## src/rtl/bcd_score_acc.sv

```systemverilog
// ---------------------------------------------------------------------------
// bcd_score_acc
//   BCD score accumulator. Each judged hit (grade + signed deviation) is turned
//   into a 3-digit BCD point value. The value is then added to the running
//   score one BCD digit per clock, least significant digit first. The block
//   also keeps the hit combo, the max combo and a sticky saturation flag.
//
// Handshake: cal is a single-cycle request. It is sampled only while the FSM
//   is IDLE (busy=0); a cal seen in any other state is dropped, not queued.
//   clr has priority over cal. Every accepted hit ends with exactly one
//   one-cycle done pulse, unless clr or rst aborts it first. score, last_pts,
//   combo, max_combo and sat are all valid from the cycle in which done is high.
//
// Ports
//   clk        in   rising-edge clock
//   rst        in   asynchronous reset, active-low
//   clr        in   synchronous clear of score/combo/flags, active-high
//   cal        in   request to score one hit
//   result     in   [1:0] grade 0=AC 1=perfect 2=good 3=miss; [2] ignored
//   dev        in   signed deviation, sampled together with cal
//   busy       out  accumulation in progress
//   done       out  one-cycle pulse, new score valid
//   score      out  running BCD score (DIGITS digits)
//   last_pts   out  BCD points of the last completed hit
//   combo      out  current BCD combo
//   max_combo  out  highest combo since reset/clr
//   sat        out  sticky, score saturated at all-9s
//   dbg_state  out  FSM state (0=IDLE 1=LOAD 2=ADD)
// ---------------------------------------------------------------------------
module bcd_score_acc #(
  parameter int DIGITS   = 8,
  parameter int CDIGITS  = 3,
  parameter int DEV_W    = 16,
  parameter int AC_PTS   = 100,
  parameter int PERF_PTS = 99,
  parameter int GOOD_PTS = 89,
  parameter int PEN_MAX  = 63
) (
  input  logic                   clk,
  input  logic                   rst,
  input  logic                   clr,
  input  logic                   cal,
  input  logic [2:0]             result,
  input  logic [DEV_W-1:0]       dev,
  output logic                   busy,
  output logic                   done,
  output logic [4*DIGITS-1:0]    score,
  output logic [11:0]            last_pts,
  output logic [4*CDIGITS-1:0]   combo,
  output logic [4*CDIGITS-1:0]   max_combo,
  output logic                   sat,
  output logic [1:0]             dbg_state
);

  localparam int SW = 4 * DIGITS;
  localparam int CW = 4 * CDIGITS;
  localparam int IW = $clog2(DIGITS + 1);

  localparam logic [SW-1:0]    S_ALL9  = {DIGITS{4'h9}};
  localparam logic [CW-1:0]    C_ALL9  = {CDIGITS{4'h9}};
  localparam logic [DEV_W-1:0] PEN_LIM = DEV_W'(PEN_MAX);
  localparam logic [IW-1:0]    IDX_COMMIT = IW'(DIGITS);

  typedef enum logic [1:0] {
    S_IDLE = 2'd0,
    S_LOAD = 2'd1,
    S_ADD  = 2'd2
  } state_t;

  state_t           r_state;
  logic [1:0]       r_grade;
  logic [DEV_W-1:0] r_dev;
  logic [11:0]      r_pts;
  logic [IW-1:0]    r_idx;
  logic             r_carry;
  logic [SW-1:0]    r_shadow;
  logic [SW-1:0]    r_score;
  logic [11:0]      r_last_pts;
  logic [CW-1:0]    r_combo;
  logic [CW-1:0]    r_max;
  logic             r_sat;
  logic             r_done;

  // 10-bit binary (<=999) to 3-digit BCD, shift-and-add-3.
  function automatic logic [11:0] bin2bcd(input logic [9:0] b);
    logic [11:0] v;
    v = '0;
    for (int i = 9; i >= 0; i--) begin
      for (int j = 0; j < 3; j++) begin
        if (v[4*j +: 4] >= 4'd5) v[4*j +: 4] = v[4*j +: 4] + 4'd3;
      end
      v = {v[10:0], b[i]};
    end
    return v;
  endfunction

  // BCD increment that sticks at all-9s.
  function automatic logic [CW-1:0] bcd_inc_sat(input logic [CW-1:0] v);
    logic [CW-1:0] r;
    logic          c;
    r = v;
    c = 1'b1;
    if (v != C_ALL9) begin
      for (int j = 0; j < CDIGITS; j++) begin
        if (c) begin
          if (r[4*j +: 4] == 4'd9) begin
            r[4*j +: 4] = 4'd0;
          end else begin
            r[4*j +: 4] = r[4*j +: 4] + 4'd1;
            c = 1'b0;
          end
        end
      end
    end
    return r;
  endfunction

  // ---- point computation (used in LOAD) ----
  // The two's-complement negate of the most negative value yields
  // 2^(DEV_W-1), which is exact when read as unsigned DEV_W bits.
  logic [DEV_W-1:0] w_mag;
  logic [9:0]       w_pen;
  logic [9:0]       w_base;
  logic [9:0]       w_bin;
  logic [11:0]      w_pts_bcd;

  always_comb begin
    w_mag  = r_dev[DEV_W-1] ? (~r_dev + 1'b1) : r_dev;
    w_pen  = (w_mag > PEN_LIM) ? 10'(PEN_MAX) : 10'(w_mag);
    w_base = (r_grade == 2'd1) ? 10'(PERF_PTS) : 10'(GOOD_PTS);
    w_bin  = '0;
    case (r_grade)
      2'd0:    w_bin = 10'(AC_PTS);
      2'd3:    w_bin = '0;
      default: w_bin = (w_base > w_pen) ? (w_base - w_pen) : 10'd0;
    endcase
    w_pts_bcd = bin2bcd(w_bin);
  end

  // ---- digit adder (used in ADD) ----
  // ADD runs with r_idx = 0..DIGITS-1 for the digits, then one more cycle
  // with r_idx = DIGITS to commit the shadow result.
  logic          w_commit;
  logic [IW-1:0] w_di;
  logic [SW-1:0] w_pts_ext;
  logic [3:0]    w_sdig;
  logic [3:0]    w_pdig;
  logic [4:0]    w_sum;
  logic [3:0]    w_dig;
  logic          w_cout;
  logic [CW-1:0] w_combo_new;

  always_comb begin
    w_commit  = (r_idx == IDX_COMMIT);
    w_di      = w_commit ? '0 : r_idx;
    w_pts_ext = SW'(r_pts);
    w_sdig    = r_score[w_di*4 +: 4];
    w_pdig    = w_pts_ext[w_di*4 +: 4];
    w_sum     = {1'b0, w_sdig} + {1'b0, w_pdig} + {4'b0, r_carry};
    w_cout    = (w_sum > 5'd9);
    w_dig     = w_cout ? 4'(w_sum - 5'd10) : w_sum[3:0];
    w_combo_new = (r_grade == 2'd3) ? '0 : bcd_inc_sat(r_combo);
  end

  // ---- FSM and all state ----
  always_ff @(posedge clk or negedge rst) begin
    if (!rst) begin
      r_state    <= S_IDLE;
      r_grade    <= '0;
      r_dev      <= '0;
      r_pts      <= '0;
      r_idx      <= '0;
      r_carry    <= 1'b0;
      r_shadow   <= '0;
      r_score    <= '0;
      r_last_pts <= '0;
      r_combo    <= '0;
      r_max      <= '0;
      r_sat      <= 1'b0;
      r_done     <= 1'b0;
    end else if (clr) begin
      // Aborts any in-flight add without a done pulse.
      r_state    <= S_IDLE;
      r_idx      <= '0;
      r_carry    <= 1'b0;
      r_score    <= '0;
      r_last_pts <= '0;
      r_combo    <= '0;
      r_max      <= '0;
      r_sat      <= 1'b0;
      r_done     <= 1'b0;
    end else begin
      r_done <= 1'b0;
      case (r_state)
        S_IDLE: begin
          if (cal) begin
            r_grade <= result[1:0];
            r_dev   <= dev;
            r_state <= S_LOAD;
          end
        end
        S_LOAD: begin
          r_pts    <= w_pts_bcd;
          r_idx    <= '0;
          r_carry  <= 1'b0;
          r_shadow <= r_score;
          r_state  <= S_ADD;
        end
        S_ADD: begin
          if (w_commit) begin
            // r_carry now holds the carry out of the most significant digit.
            if (r_carry || r_sat) begin
              r_score <= S_ALL9;
              r_sat   <= 1'b1;
            end else begin
              r_score <= r_shadow;
            end
            r_last_pts <= r_pts;
            r_combo    <= w_combo_new;
            if (w_combo_new > r_max) r_max <= w_combo_new;
            r_done  <= 1'b1;
            r_idx   <= '0;
            r_state <= S_IDLE;
          end else begin
            r_shadow[w_di*4 +: 4] <= w_dig;
            r_carry <= w_cout;
            r_idx   <= r_idx + 1'b1;
          end
        end
        default: r_state <= S_IDLE;
      endcase
    end
  end

  assign busy      = (r_state != S_IDLE);
  assign done      = r_done;
  assign score     = r_score;
  assign last_pts  = r_last_pts;
  assign combo     = r_combo;
  assign max_combo = r_max;
  assign sat       = r_sat;
  assign dbg_state = r_state;

endmodule

```

## config.mk

```make
export PLATFORM = ihp-sg13g2
export DESIGN_NAME = bcd_score_acc
export DESIGN_NICKNAME = d
export VERILOG_FILES = /design/src/rtl/bcd_score_acc.sv
export SDC_FILE = /design/constraint.sdc
export NUM_CORES = 1
export LEC_CHECK = 0
export BUFFER_PORTS_ARGS = -buffer_cell sg13g2_buf_2
export CORE_ASPECT_RATIO = 0.5
export CORE_MARGIN = 22
export CORE_UTILIZATION = 61
export DETAILED_ROUTE_END_ITERATION = 16
export PLACE_DENSITY = 0.88
export SYNTH_ARGS = -nofsm -noshare
export SYNTH_HDL_FRONTEND = slang
export SYNTH_SLANG_ARGS = --single-unit
```

## constraint.sdc

```tcl
create_clock -name clk -period 5.93 [get_ports clk]
set_input_delay 0.2965 -clock clk [delete_from_list [all_inputs] [get_ports clk]]
set_output_delay 0.2965 -clock clk [all_outputs]
set_load 0.05 [all_outputs]
```

# After elaboration in Yosys (flattened, before gate mapping)
# Cells that the tools add are included.
# Widths: inputs -> output; s select.
[op_classes]
add_sub_neg = 22
magnitude_cmp = 16
eq_ne = 13
shift = 4
n_mux = 65
n_bitwise = 2
reduce_logical = 18
[op_table]
columns = ["op", "n"]
rows = [
  ["$mux 32", 5],
  ["$mux 12", 12],
  ["$mux 4", 20],
  ["$pmux 32 s2", 1],
  ["$shiftx 32x7->4", 2],
  ["$add 4x2->4 const B", 9],
  ["$ge 4x3->1 const B", 9],
  ["$neg 6->34", 1],
  ["$shift 4x34->32 const A", 1],
  ["$shiftx 4x34->32", 1],
  ["$bwmux 32", 1],
  ["$mux 10", 2],
  ["$pmux 10 s2", 1],
  ["$add 16x1->16 const B", 1],
  ["$add 4x1->4 const B", 4],
  ["$eq 4x4->1 const B", 4],
  ["$gt 16x6->1 const B", 1],
  ["$mux 16", 1],
  ["$not 16->16", 1],
  ["$mux 1", 14],
  ["$gt 12x12->1", 1],
  ["$ne 12x12->1 const B", 1],
  ["$reduce_and 3->1", 4],
  ["$reduce_bool 2->1", 6],
  ["24 further kinds", 37],
]
[word_totals]
reg_bits = 139
output_inout_bits = 73
wordCells = 153

# Longest topological paths before layout
# Gate-level depths: netlist of run 1.
[logic_depth]
ltp_word = 22
depth_mapped = 15
mapped_depth_nobuf = 11

# Least setup slack after synthesis of run 1
# No wires, ideal clock.
[synth_path]
path_type = "flip-flop to flip-flop"
startpoint = "register r_combo[0], in the netlist combo[0]"
endpoint = "register r_max[4], in the netlist max_combo[4]"
arrival_ns = 2.134
slack_ns = 3.670
stages_incl_launch_ff = 16
n_path_buf = 4
synth_period_minus_slack_ns = 2.260
cell_sequence = "dfrbpq_1 buf_4 nor2b_1 buf_2 and4_1 buf_1 nand3_1 a22oi_1 xnor2_1 nand3_1 nor4_1 a221oi_1 a221oi_1 buf_2 o21ai_1 a21oi_1"
[synth_between]
elab_chain_cells = 11
elab_cells_between_ends = 19
[synth_lines]
columns = ["element", "line", "source"]
rows = [
  ["from (decl)", "79", "logic [CW-1:0] r_combo;"],
  ["from (signal assigned)", "219", "r_combo <= w_combo_new;"],
  ["$eq 4x4->1", "106", "if (r[4*j +: 4] == 4'd9) begin"],
  ["$mux 1", "106", ""],
  ["$mux 1", "103", "if (v != C_ALL9) begin"],
  ["$mux 1", "105", "if (c) begin"],
  ["$mux 1", "103", ""],
  ["$mux 4", "105", ""],
  ["$mux 12 *", "103", ""],
  ["$mux 12 *", "162", "w_combo_new = (r_grade == 2'd3) ? '0 : bcd_inc_sat(r_combo);"],
  ["$gt 12x12->1", "220", "if (w_combo_new > r_max) r_max <= w_combo_new;"],
  ["$reduce_bool 2->1 (no line)", "--", ""],
  ["$reduce_and 3->1 (no line)", "--", ""],
  ["to (signal assigned)", "220", ""],
  ["to (decl)", "80", "logic [CW-1:0] r_max;"],
]
# Every way passes the cells marked *; elsewhere a longest branch is shown, timed or not. The select of a mux whose other input is x is not followed.
# A chain may end at the register's enable or synchronous reset.

# Worst setup path in the final report of run 1
[layout_path]
startpoint = "register r_idx[0]"
endpoint = "register r_shadow[5]"
[layout_between]
elab_chain_cells = 11
elab_cells_between_ends = 17
[layout_lines]
columns = ["element", "line", "source"]
rows = [
  ["from (decl)", "74", "logic [IW-1:0] r_idx;"],
  ["from (signal assigned)", "227", "r_idx <= r_idx + 1'b1;"],
  ["$eq 4x4->1", "154", "w_commit = (r_idx == IDX_COMMIT);"],
  ["$mux 4", "155", "w_di = w_commit ? '0 : r_idx;"],
  ["$shiftx 32x7->4, on equally long branches", "157, 158", ""],
  ["$add 4x4->5", "159", "w_sum = {1'b0, w_sdig} + {1'b0, w_pdig} + {4'b0, r_carry};"],
  ["$add 5x1->5", "159", ""],
  ["$sub 4x4->4 or $gt 5x4->1 (tied branches)", "161, 160", ""],
  ["$mux 4", "161", "w_dig = w_cout ? 4'(w_sum - 5'd10) : w_sum[3:0];"],
  ["$shiftx 4x34->32", "225", "r_shadow[w_di*4 +: 4] <= w_dig;"],
  ["$bwmux 32", "225", ""],
  ["$mux 32", "210", "if (w_commit) begin"],
  ["$pmux 32 s2", "194", "case (r_state)"],
  ["to (signal assigned)", "206", "r_shadow <= r_score;"],
  ["to (signal, indexed assignment)", "225", ""],
  ["to (decl)", "76", "logic [SW-1:0] r_shadow;"],
]
# Several ways; a longest one is shown, not always the timed one. The select of a mux whose other input is x is not followed.

==> results.env, run 1 <==
STATUS='finished, violations left'
VIOLATIONS_IN_THE_FINAL_REPORTS='max-fanout violations'
GRT_REMAINING_OVERFLOW=0
POSTSYNTHNETCOUNT=1051
GLOBAL_ROUTE_WIRE_LENGTH_BEFORE_REPAIR_MM=54.1
ANTENNA_VIOLATIONS_BEFORE_REPAIR=0
DESIGN.FINAL.NETS=1207
DIODE_INSERTION_COUNT_FOR_ANTENNA_REPAIR=0
POSTCTSHOLDBUFS=0
CP_TOP_FAMILY='compound AO/OA/AOI/OAI gates'
NUMBER_OF_MAX_FANOUT_VIOLATIONS_IN_THE_FINAL_REPORT=1
TOP_LEVEL_PORTS=96
CRITPATHSLOWESTCELL='sg13g2_xnor2_1'
CLK_LATENCY_NS=0.37
CTS.HTREE.LEVELS=5
DRT-WIRELENGTH-PER-CELL_UM=28.7
POSTLAYOUTCOREUTIL=0.719
FIN_WORST_HOLD_SLACK_NS=0.0906
SLEW_HEADROOM=0.752
FINALSETUPVIOLCOUNT=0
CLOCK_SINK_COUNT=134
SYNTH_FF_TYPE='sg13g2_dfrbpq_1'
P_LEAK_nW=565
CRITPATHARRIVALTIME_NS=3.38
DIEAREA_MM2=0.0420
DRC=0
SYN_TO_FINAL_GROWTH_PCT=14.9
PIN_COUNT_OF_THE_BIGGEST_NET_ENTERING_GLOBAL_ROUTING=17
ROUTE.ANTENNA.REMAINING_NETS=0
NUMPLACEDINSTANCES=1133
STARTPOINT_TYPE='flop'
MIN-DELAY-START='dev[2]'
DETAIL_ROUTE.VIAS_PER_CELL=6.97
TIMING.SETUP.CRITICAL_PATH_CLASS='reg -> reg'
GRT_PASS1_VIAS=8012
HOLD_FAILS_FINAL_RPT=0
PLACEMENTROWS=29
CLOCK-SKEW-FINAL_NS=0.0104
RR_STARTPOINT='r_idx[0]$_DFFE_PN0P_'
SLOWEST_DELAY_NS=0.47
HOLD_PATH_END='r_dev[2]$_DFFE_PN0P_'
WORSTPATHREQUIRED_NS=6.17
YOSYSWARNINGCOUNT=1
PLACE.GP.CONGESTION=0.519
CRITICAL-PATH-TOP-CELL-BY-COUNT='sg13g2_buf_1'
POSTSYNTHCELLCOUNT=1028
CTS_MAX_PATH_BUFFERS=3
CP_NUM_BUF_INV=3
CAP_VIOLATIONS=0
YS_TOP_CELLS_BY_AREA='sg13g2_dfrbpq_1, sg13g2_nand2_1, sg13g2_o21ai_1, sg13g2_mux2_1, sg13g2_a21oi_1'
DR.FIRST_ITER.DRC_COUNT=699
CLK_PIN_SLEW_NS=0.02
NUMCTSBUFFERS=49
RRSETUPSLACK_NS=2.79
POST_CTS.REPAIR.SETUP_BUFFERS=0
FIN_CELLS=1188
POST_SYNTH_INSTANCE_AREA_MM2=0.0154
MIN_PERIOD_NS=3.14
PERIOD_SHARE=0.530
FRACTION_OF_LAYOUT_INSTANCES_USING_A_DRIVE_STRENGTH_ABOVE_1=0.135
VDD_DROP_MAX_V=0.00264
INITIAL_UTILIZATION=0.626
ROUTE.FINAL.WIRE_LENGTH_MM=34.1
DRT_PASS_1_ITERS=4
FMAX_MHz=318
POST_SYNTH_NUM_CELL_TYPES=40
GROUTE.USAGE.OVERALL=0.107
TRITONCTS='done'
SYNTHESIS.AREA_PER_INSTANCE_UM2=15.0
YS_FF_LATCH=134
NFILLCELLS=1036
POST-SYNTH-TOP-AREA-FRACTION=0.427
DP_SLACK_NS=2.96
CTS-ROOT-BUF='sg13g2_buf_8'
WORST_HOLD_PATH.NUM_CELLS=3
CTS-RESIZED-GATES=0
MAX_SLEW.WORST_PIN.SLEW_NS=0.622
POWER_PER_CELL_AREA_mW_PER_MM2=160
RSZ0062_AT_GRT='false'
WORST_R2R_PATH_DEPTH=13
CRIT_PATH_END_KIND='flop'
RR_ENDPOINT='r_shadow[5]$_DFFE_PN0P_'
HPWL_MM=25.4
PLACEABLECOREAREA_MM2=0.0246
POST-ROUTE-WORST-SETUP-SLACK_NS=2.79
CHIPHEIGHT_UM=156
POST-SYNTH-TOP-COUNT-CELL='sg13g2_dfrbpq_1'
DIE_WIDTH_UM=269
FIN_SETUP_TNS_NS=0
SYNTH-SEQ-AREA-SHARE=0.427
TIMING.FINAL.MAX_SLEW_VIOLATIONS=0
CP_CELL_SEQUENCE='buf_1, buf_1, nor2b_1, a22oi_1, a221oi_1, or4_1, buf_1, a221oi_1, xor2_1, a21oi_1, xnor2_1, o21ai_1, mux2_1'
FLOORPLAN.TAPCELLS=0
PLACEMENT.IO_BUFFERS=94
POST_SYNTH_MOST_FREQUENT_CELLS='sg13g2_dfrbpq_1, sg13g2_nand2_1, sg13g2_o21ai_1'
ROUTED-VIA-COUNT=8283
SYNTH_TOP_CELL_BY_AREA='sg13g2_dfrbpq_1'
WORST_HOLD_PATH_TYPE='in -> reg'
CRITICAL_PATH_PEAK_FANOUT=8
[cells by family (layout without fill, tap and decap cells)]
family | count (synthesis) | count (layout) | synth area share
xor gates and xnor gates | 29 | 29 | 0.0274
AOI/OAI and AO/OA | 246 | 246 | 0.163
DFF | 134 | 134 | 0.427
buffers and inverters | 137 | 297 | 0.0706
muxes | 51 | 51 | 0.0669
and+or+nand+nor | 431 | 431 | 0.246
[worst register-to-register path: stages (launching register included)]
cell and delay [ns]:
sg13g2_dfrbpq_1 0.18, sg13g2_buf_1 0.21, sg13g2_buf_1 0.22, sg13g2_nor2b_1 0.17
sg13g2_a22oi_1 0.24, sg13g2_a221oi_1 0.15, sg13g2_or4_1 0.30, sg13g2_buf_1 0.17
sg13g2_a221oi_1 0.26, sg13g2_xor2_1 0.18, sg13g2_a21oi_1 0.14, sg13g2_xnor2_1 0.47
sg13g2_o21ai_1 0.19, sg13g2_mux2_1 0.16
[stage by stage]
stage | area [µm²] | power (W)
detailed placement | 16100 | 0.00168
floorplan | 15400 | 0.00161
CTS | 17700 | 0.00282
finish | 17700 | 0.00283
global placement | 16100 | 0.00167
global route | 17700 | 0.00291
[where the power goes]
group | internal [W] | total (W) | switching, W
registers | 0.00129 | 0.00133 | 0.0000359
logic | 0.000130 | 0.000357 | 0.000227
clock network | 0.000801 | 0.00114 | 0.000342
[worst max path at each step]
stage                              start                       end  slack [ns]  cells past startpoint
CTS                 r_idx[0]$_DFFE_PN0P_   r_shadow[5]$_DFFE_PN0P_        2.86                     13
global placement    r_idx[0]$_DFFE_PN0P_   r_shadow[9]$_DFFE_PN0P_        3.08                     13
finish              r_idx[0]$_DFFE_PN0P_   r_shadow[5]$_DFFE_PN0P_        2.79                     13
floorplan           combo[0]$_DFFE_PN0P_  max_combo[4]$_DFFE_PN0P_        3.67                     15
detailed placement  r_idx[0]$_DFFE_PN0P_   r_shadow[1]$_DFFE_PN0P_        2.96                     14
global route        r_idx[0]$_DFFE_PN0P_   r_shadow[5]$_DFFE_PN0P_        2.63                     13
[metal layers]
layer / wire [µm] / share of wire / up-vias / GRT usage
Metal5: 125 / 0.0037 / - / 0
Metal4: 1860 / 0.054 / 13 / 0.00149
Metal3: 14500 / 0.42 / 401 / 0.161
Metal2: 17600 / 0.52 / 3844 / 0.283
Metal1: - / - / 4025 / -
[placed cells by master (no fill, tap or decap), drive strengths merged]
cell type | Yosys | layout
nand2b | 10 | 10
mux2 | 46 | 46
nor4 | 13 | 13
dfrbpq | 134 | 134
nand4 | 4 | 4
nand3 | 18 | 18
nor2b | 28 | 28
o21ai | 94 | 94
and4 | 7 | 7
and3 | 8 | 8
inv | 54 | 60
nor3 | 59 | 59
buf | 83 | 237
a21o | 13 | 13
xnor2 | 23 | 23
a221oi | 24 | 24
nand3b | 13 | 13
or2 | 12 | 12
a21oi | 71 | 71
mux4 | 5 | 5
nand2 | 135 | 135
xor2 | 6 | 6
or3 | 12 | 12
and2 | 21 | 21
or4 | 5 | 5
nor2 | 86 | 86
a22oi | 44 | 44
[registers in the layout, indices dropped and copies added, names as in the netlist]
signal     count
r_pts          9
r_dev         16
r_grade        2
r_idx          4
r_carry        1
dbg_state      2
r_shadow      32
max_combo     12
score         32
combo         12
done           1
sat            1
last_pts      10
[layout make-up]
class	instances	area, µm²	share of cell area
clock buffer	49	1500	0.0852
timing repair buffer	188	1530	0.0869
inverter	54	298	0.0168
sequential	134	6560	0.372
clock inverter	6	32.7	0.00185
multi-input combinational	757	7730	0.438
No activity file was read; power rests on OpenSTA's default activity.
==> run 2, diff against run 1 <==
CORE_UTILIZATION = 54   (was 61)
PLACE_DENSITY = 0.83   (was 0.88)
clock period = 2.65 ns   (was 5.93 ns; I/O delays follow)
==> run 2 against run 1 <==
  * The run still ends with max-fanout violations unresolved
  * Combinational power is 140% higher
  * Cell count rose by 2.7%
  * Via count grew 0.35%
  * First-iteration DRC count is 11% lower
  * Clock power up 120%
  * Core utilization decreased by 7.1 points
  * Sequential power up 120%
  * Setup slack lost 2.6 ns
  * Clock skew up 0.0066 ns
  * Clock-buffer cell count did not move
  * Highest routed layer unchanged
==> results.env, run 2 (synthesis results as in run 1) <==
STATUS='finished, violations left'
VIOLATIONS_IN_THE_FINAL_REPORTS='max-fanout violations'
TIMING.FINAL.MAX_SLEW_VIOLATIONS=0  # unchanged
TOP_LEVEL_PORTS=96  # unchanged
DIE_WIDTH_UM=283  # +5.3%
CRITICAL_PATH_PEAK_FANOUT=8  # unchanged
HPWL_MM=25.9  # +2.2%
CRITPATHARRIVALTIME_NS=2.69  # -0.69 ns
WORSTPATHREQUIRED_NS=2.89  # -3.28 ns
CTS-ROOT-BUF='sg13g2_buf_8'
POWER.SHARE.CLOCK=0.399  # -0.005
NFILLCELLS=1364  # +32%
POWER_PER_CELL_AREA_mW_PER_MM2=351  # +120%
RSZ0062_AT_GRT='false'
FIN_SETUP_TNS_NS=0  # unchanged
PLACE.GP.CONGESTION=0.502  # -3.2%
DR.FIRST_ITER.DRC_COUNT=621  # -11%
CAP_VIOLATIONS=0  # unchanged
VDD_DROP_MAX_V=0.00533  # +100%
WORST_HOLD_PATH_TYPE='in -> reg'
CRIT_PATH_END_KIND='flop'
SYN_TO_FINAL_GROWTH_PCT=17.8
DESIGN.FINAL.NETS=1239  # +2.7%
DETAIL_ROUTE.VIAS_PER_CELL=6.81  # -2.3%
FLOORPLAN.TAPCELLS=0  # unchanged
PERIOD_SHARE=0.927  # +0.397
PLACEABLECOREAREA_MM2=0.0280  # +14%
PLACEMENTROWS=31  # +6.9%
MULTIINPUTGATEAREA_MM2=0.00774  # +0.21%
TRITONCTS='done'
PLACEMENT.IO_BUFFERS=94  # unchanged
GROUTE.USAGE.OVERALL=0.0964  # -0.0111
GLOBAL_ROUTE_WIRE_LENGTH_BEFORE_REPAIR_MM=53.6  # -1.0%
P_LEAK_nW=740  # +31%
DRT_PASS_1_ITERS=5  # +1
INITIAL_UTILIZATION=0.550  # -0.0757
LAYOUT.CELLS.MOST_COMMON_LIST='sg13g2_dfrbpq_1, sg13g2_nand2_1, sg13g2_buf_2, sg13g2_buf_1, sg13g2_o21ai_1'
NUMBER_OF_MAX_FANOUT_VIOLATIONS_IN_THE_FINAL_REPORT=1  # unchanged
CLOCK-SKEW-FINAL_NS=0.0170  # +0.00659 ns
ANTENNA_VIOLATIONS_BEFORE_REPAIR=0  # unchanged
ROUTED-VIA-COUNT=8312  # +0.35%
DP_SLACK_NS=0.163  # -2.80 ns
CELL_INTERNAL_PWR_W=0.00502  # +130%
LAYOUT.CELLS.MOST_COMMON='sg13g2_dfrbpq_1'
FMAX_MHz=407  # +28%
GROUTE.LAYER.METAL4.USAGE=0.000672  # -0.000818
POST-ROUTE-WORST-SETUP-SLACK_NS=0.194  # -2.59 ns
CLK_PIN_SLEW_NS=0.03  # about the same
HOLD_FAILS_FINAL_RPT=0  # unchanged
CLOCK_SINK_COUNT=134  # unchanged
DRT-WIRELENGTH-PER-CELL_UM=28.0  # -2.4%
ROUTE.FINAL.WIRE_LENGTH_MM=34.2  # +0.23%
COMB_POWER_SHARE=0.133  # +0.007
MAX_SLEW.WORST_PIN.SLEW_NS=0.475  # -0.147 ns
SEQUENTIAL_CELL_AREA_MM2=0.00656  # unchanged
GRT_REMAINING_OVERFLOW=0  # unchanged
TIMING.SETUP.CRITICAL_PATH_CLASS='reg -> reg'
DIODE_INSERTION_COUNT_FOR_ANTENNA_REPAIR=0  # unchanged
NUMCTSBUFFERS=49  # unchanged
GRT.BUSIEST_LAYER='Metal2'
MIN_PERIOD_NS=2.46  # -0.686 ns
ROUTE.ANTENNA.REMAINING_NETS=0  # unchanged
CTS_MAX_PATH_BUFFERS=3  # unchanged
FINALSETUPVIOLCOUNT=0  # unchanged
STARTPOINT_TYPE='flop'
RRSETUPSLACK_NS=0.19  # -2.59 ns
DIEAREA_MM2=0.0462  # +10%
METAL3_USAGE=0.144  # -0.0173
SEQ_POWER_SHARE=0.468  # -0.002
POWER_SWITCHING_W=0.00134  # +120%
SLEW_HEADROOM=0.810  # +0.0587
GRT_UTIL_METAL2=0.255  # -0.0276
CHIPHEIGHT_UM=163  # +4.5%
SWITCHING_SHARE=0.211  # -0.00273
DRC=0  # unchanged
CTS.HTREE.LEVELS=5  # unchanged
PIN_COUNT_OF_THE_BIGGEST_NET_ENTERING_GLOBAL_ROUTING=17  # unchanged
CLK_LATENCY_NS=0.38  # about the same
POSTLAYOUTCOREUTIL=0.648  # -0.0708
GRT_PASS1_VIAS=7984  # -0.35%
FRACTION_OF_LAYOUT_INSTANCES_USING_A_DRIVE_STRENGTH_ABOVE_1=0.142  # +0.00712
run 2: cell count changes in the layout (fill, tap and decap cells not counted), sizes merged:
cell / previous run / this run
buf: 237 / 250
dlygate4sd3: 0 / 19
run 2: power by group through the flow:
stage                     sequential (W)  combinational (W)  clock [W]
final                            0.00297           0.000849    0.00254
after global routing             0.00298           0.000921    0.00265
after CTS                        0.00298           0.000803    0.00255
after detailed placement         0.00300           0.000781          0
after global placement           0.00299           0.000745          0
after floorplan                  0.00296           0.000632          0
run 2: layout make-up:
class                      instances  share of cell area
sequential                       134               0.362
timing repair buffer             220               0.109
inverter                          54              0.0164
multi-input combinational        757               0.428
clock inverter                     6             0.00180
clock buffer                      49              0.0830
run 2: path summary, 6_finish.rpt:
kind	from	endpoint	depth (start not counted)
worst min-delay path	cal	r_grade[0]$_DFFE_PN0P_	3
worst min register to register	r_shadow[15]$_DFFE_PN0P_	r_shadow[15]$_DFFE_PN0P_	2
worst max-delay path	r_dev[4]$_DFFE_PN0P_	r_pts[3]$_DFFE_PN0P_	12
min in group asynchronous	rst	combo[4]$_DFFE_PN0P_	2
max in group asynchronous	rst	score[15]$_DFFE_PN0P_	4
worst max register to register	r_dev[4]$_DFFE_PN0P_	r_pts[3]$_DFFE_PN0P_	12
run 2: critical path, cell delays in order (launching register included):
cell             delay (ns)
sg13g2_dfrbpq_1        0.25
sg13g2_nor4_2          0.24
sg13g2_and2_1          0.14
sg13g2_a221oi_1        0.10
sg13g2_or4_1           0.29
sg13g2_buf_2           0.15
sg13g2_nor4_1          0.22
sg13g2_a21o_1          0.15
sg13g2_a22oi_1         0.07
sg13g2_o21ai_1         0.22
sg13g2_mux2_1          0.22
sg13g2_a221oi_1        0.19
sg13g2_o21ai_1         0.08
run 2: repair_timing:
action / in CTS / in global routing
hold endpoints to repair: 21 / 0
hold buffers: 19 / 0
gates resized for setup: 0 / 4
setup endpoints to repair: 0 / 18
setup buffers: 0 / 6
run 2: metrics by stage:
stage	area (µm²)	instances	hold slack (ns)	power (W)
3_5_place_dp	16200	1140	0.279	0.00378
2_1_floorplan	15400	1028	0.228	0.00359
6_report	18100	1220	0.110	0.00636
3_3_place_gp	16200	1140	0.275	0.00374
4_1_cts	18000	1214	0.0925	0.00633
5_1_grt	18100	1220	0.118	0.00656
run 2: metal layers:
layer   vias up  wire length [µm]
Metal5        -                21
Metal2     3901             18300
Metal4        3              1620
Metal1     4074                 -
Metal3      334             14300
==> run 3, diff against run 2 <==
REMOVE_ABC_BUFFERS = 1   (was default)
==> run 3 against run 2 <==
  * The run still ends with max-fanout violations unresolved
  * Critical path depth up 4
  * Combinational power down 3.8%
  * Via count up 1.8%
  * First-iteration DRC count up 35%
  * Hold slack worse by 0.042 ns
  * Non-clock buffer count up 8
  * Sequential power about the same
  * Clock power about the same
  * Wire length down 0.62%
  * Cell count up 0.66%
  * Maximum frequency down 1.9%
  * Critical endpoint is now r_shadow[7]$_DFFE_PN0P_
==> results.env, run 3 (synthesis results as in run 1) <==
DRC=0  # unchanged
TOP_LEVEL_PORTS=96  # unchanged
CRITICAL_PATH_PEAK_FANOUT=8  # unchanged
SYN_TO_FINAL_GROWTH_PCT=18.1
CTS.HTREE.LEVELS=5  # unchanged
GRT_REMAINING_OVERFLOW=0  # unchanged
PLACEABLECOREAREA_MM2=0.0280  # unchanged
POWER_PER_CELL_AREA_mW_PER_MM2=349  # -0.58%
ANTENNA_VIOLATIONS_BEFORE_REPAIR=0  # unchanged
DRT-WIRELENGTH-PER-CELL_UM=27.7  # -1.3%
INITIAL_UTILIZATION=0.550  # unchanged
DIEAREA_MM2=0.0462  # unchanged
CLK_PIN_SLEW_NS=0.03  # about the same
WORST_HOLD_PATH_TYPE='in -> async'
FRACTION_OF_LAYOUT_INSTANCES_USING_A_DRIVE_STRENGTH_ABOVE_1=0.140  # -0.00174
RR_STARTPOINT='r_idx[0]$_DFFE_PN0P_'
DR.FIRST_ITER.DRC_COUNT=840  # +35%
PIN_COUNT_OF_THE_BIGGEST_NET_ENTERING_GLOBAL_ROUTING=17  # unchanged
POSTLAYOUTCOREUTIL=0.650  # +0.00188
HOLD_FAILS_FINAL_RPT=0  # unchanged
GRT.BUSIEST_LAYER='Metal2'
WORSTSETUPSTARTPOINT='r_idx[0]$_DFFE_PN0P_'
STATUS='finished, violations left'
FIN_SETUP_TNS_NS=0  # unchanged
METAL3_USAGE=0.138  # -0.00591
PLACE.GP.CONGESTION=0.511  # +1.8%
DESIGN.FINAL.NETS=1247  # +0.65%
MAX_SLEW.WORST_PIN.SLEW_NS=0.506  # +0.0303 ns
P_LEAK_nW=735  # -0.67%
GLOBAL_ROUTE_WIRE_LENGTH_BEFORE_REPAIR_MM=53.7  # +0.27%
CAP_VIOLATIONS=0  # unchanged
NFILLCELLS=1351  # -0.95%
TIMING.SETUP.CRITICAL_PATH_CLASS='reg -> reg'
HPWL_MM=25.6  # -1.2%
DETAIL_ROUTE.VIAS_PER_CELL=6.89  # +1.1%
PERIOD_SHARE=0.945  # +0.0180
TIMING.FINAL.MAX_SLEW_VIOLATIONS=0  # unchanged
ROUTE.ANTENNA.REMAINING_NETS=0  # unchanged
DRT_PASS_1_ITERS=5  # unchanged
CRITPATHARRIVALTIME_NS=2.72  # +0.03 ns
FMAX_MHz=399  # -1.9%
TOTAL_POWER_W=0.00634  # -0.30%
DIE_WIDTH_UM=283  # unchanged
LAYOUT.CELLS.MOST_COMMON='sg13g2_dfrbpq_1'
ROUTE.FINAL.WIRE_LENGTH_MM=34.0  # -0.62%
NUMCTSBUFFERS=49  # unchanged
VIOLATIONS_IN_THE_FINAL_REPORTS='max-fanout violations'
GRT_PASS1_VIAS=8092  # +1.4%
DIODE_INSERTION_COUNT_FOR_ANTENNA_REPAIR=0  # unchanged
TRITONCTS='done'
MIN_PERIOD_NS=2.50  # +0.0477 ns
WORSTPATHREQUIRED_NS=2.87  # -0.02 ns
CHIPHEIGHT_UM=163  # unchanged
ROUTED-VIA-COUNT=8460  # +1.8%
CLOCK_SINK_COUNT=134  # unchanged
CTS-ROOT-BUF='sg13g2_buf_8'
STARTPOINT_TYPE='flop'
VDD_DROP_MAX_V=0.00558  # +4.7%
CTS_MAX_PATH_BUFFERS=3  # unchanged
PLACEMENTROWS=31  # unchanged
GROUTE.LAYER.METAL4.USAGE=0.00471  # +0.00403
GRT_UTIL_METAL2=0.258  # +0.00288
NUMBER_OF_MAX_FANOUT_VIOLATIONS_IN_THE_FINAL_REPORT=1  # unchanged
PLACEMENT.IO_BUFFERS=94  # unchanged
CLK_LATENCY_NS=0.37  # about the same
CRIT_PATH_END_KIND='flop'
SLEW_HEADROOM=0.798  # -0.0121
FLOORPLAN.TAPCELLS=0  # unchanged
FINALSETUPVIOLCOUNT=0  # unchanged
LAYOUT.CELLS.MOST_COMMON_LIST='sg13g2_dfrbpq_1, sg13g2_nand2_1, sg13g2_buf_1, sg13g2_buf_2, sg13g2_o21ai_1'
GROUTE.USAGE.OVERALL=0.0962  # -0.000187
CLOCK-SKEW-FINAL_NS=0.0108  # -0.00617 ns
## run 3: changes by cell type in the layout (fill, tap and decap cells not counted), sizes merged
cell | previous run | this run
buf | 250 | 258
## run 3: final cells by class
type                    count  area, µm²  share of cell area
multi-input cells         757       7750               0.426
flip-flops and latches    134       6560               0.361
inverters                  54        298              0.0164
clock inverters             6       32.7             0.00180
repair buffers            228       2020               0.111
clock buffers              49       1500              0.0828
## run 3: report_power, final
part / total (W) / switching, W / internal [W]
clock: 0.00255 / 0.000757 / 0.00179
combinational: 0.000817 / 0.000501 / 0.000316
sequential: 0.00298 / 0.0000824 / 0.00289
## run 3: per-stage QoR
| step | hold slack [ns] | cell area, µm² | instances | setup slack [ns] |
|---|---|---|---|---|
| after floorplan | 0.185 | 14600 | 945 | -0.980 |
| after global placement | 0.276 | 16200 | 1148 | 0.249 |
| after detailed placement | 0.278 | 16200 | 1148 | 0.109 |
| after CTS | 0.0442 | 18100 | 1222 | 0.0868 |
| after global routing | 0.0446 | 18200 | 1228 | -0.00572 |
| final | 0.0682 | 18200 | 1228 | 0.146 |
## run 3: worst paths after layout
path                            depth (start not counted)  slack (ns)                   endpoint
worst max-delay path                                   16        0.15    r_shadow[7]$_DFFE_PN0P_
worst min-delay path                                    1        0.07       r_dev[7]$_DFFE_PN0P_
worst max register to register                         16        0.15    r_shadow[7]$_DFFE_PN0P_
worst min register to register                          2        0.30   r_shadow[28]$_DFFE_PN0P_
max in group asynchronous                               4        1.85  max_combo[10]$_DFFE_PN0P_
min in group clk                                        3        0.09     r_grade[0]$_DFFE_PN0P_
## run 3: worst max-delay path, stage by stage, from the launching register on
cell,delay [ns]
sg13g2_dfrbpq_1,0.28
sg13g2_buf_2,0.18
sg13g2_buf_1,0.12
sg13g2_buf_1,0.16
sg13g2_nand3b_1,0.11
sg13g2_a21oi_1,0.16
sg13g2_nand2_1,0.19
sg13g2_inv_1,0.11
sg13g2_a221oi_1,0.08
sg13g2_buf_2,0.12
sg13g2_or3_1,0.19
sg13g2_nor2_1,0.08
sg13g2_a21oi_1,0.08
sg13g2_buf_1,0.17
sg13g2_nor2_1,0.14
sg13g2_a21oi_1,0.08
sg13g2_o21ai_1,0.11
## run 3: repair_timing
item | in CTS | in global routing
resized for setup | 0 | 6
hold buffers | 19 | 0
setup buffers | 0 | 6
hold endpoints to repair | 19 | 0
setup endpoints to repair | 0 | 25
## run 3: metal layers
layer,vias up,wire length [µm]
Metal4,2,2610
Metal3,482,13900
Metal5,-,10
Metal2,3883,17400
Metal1,4093,-
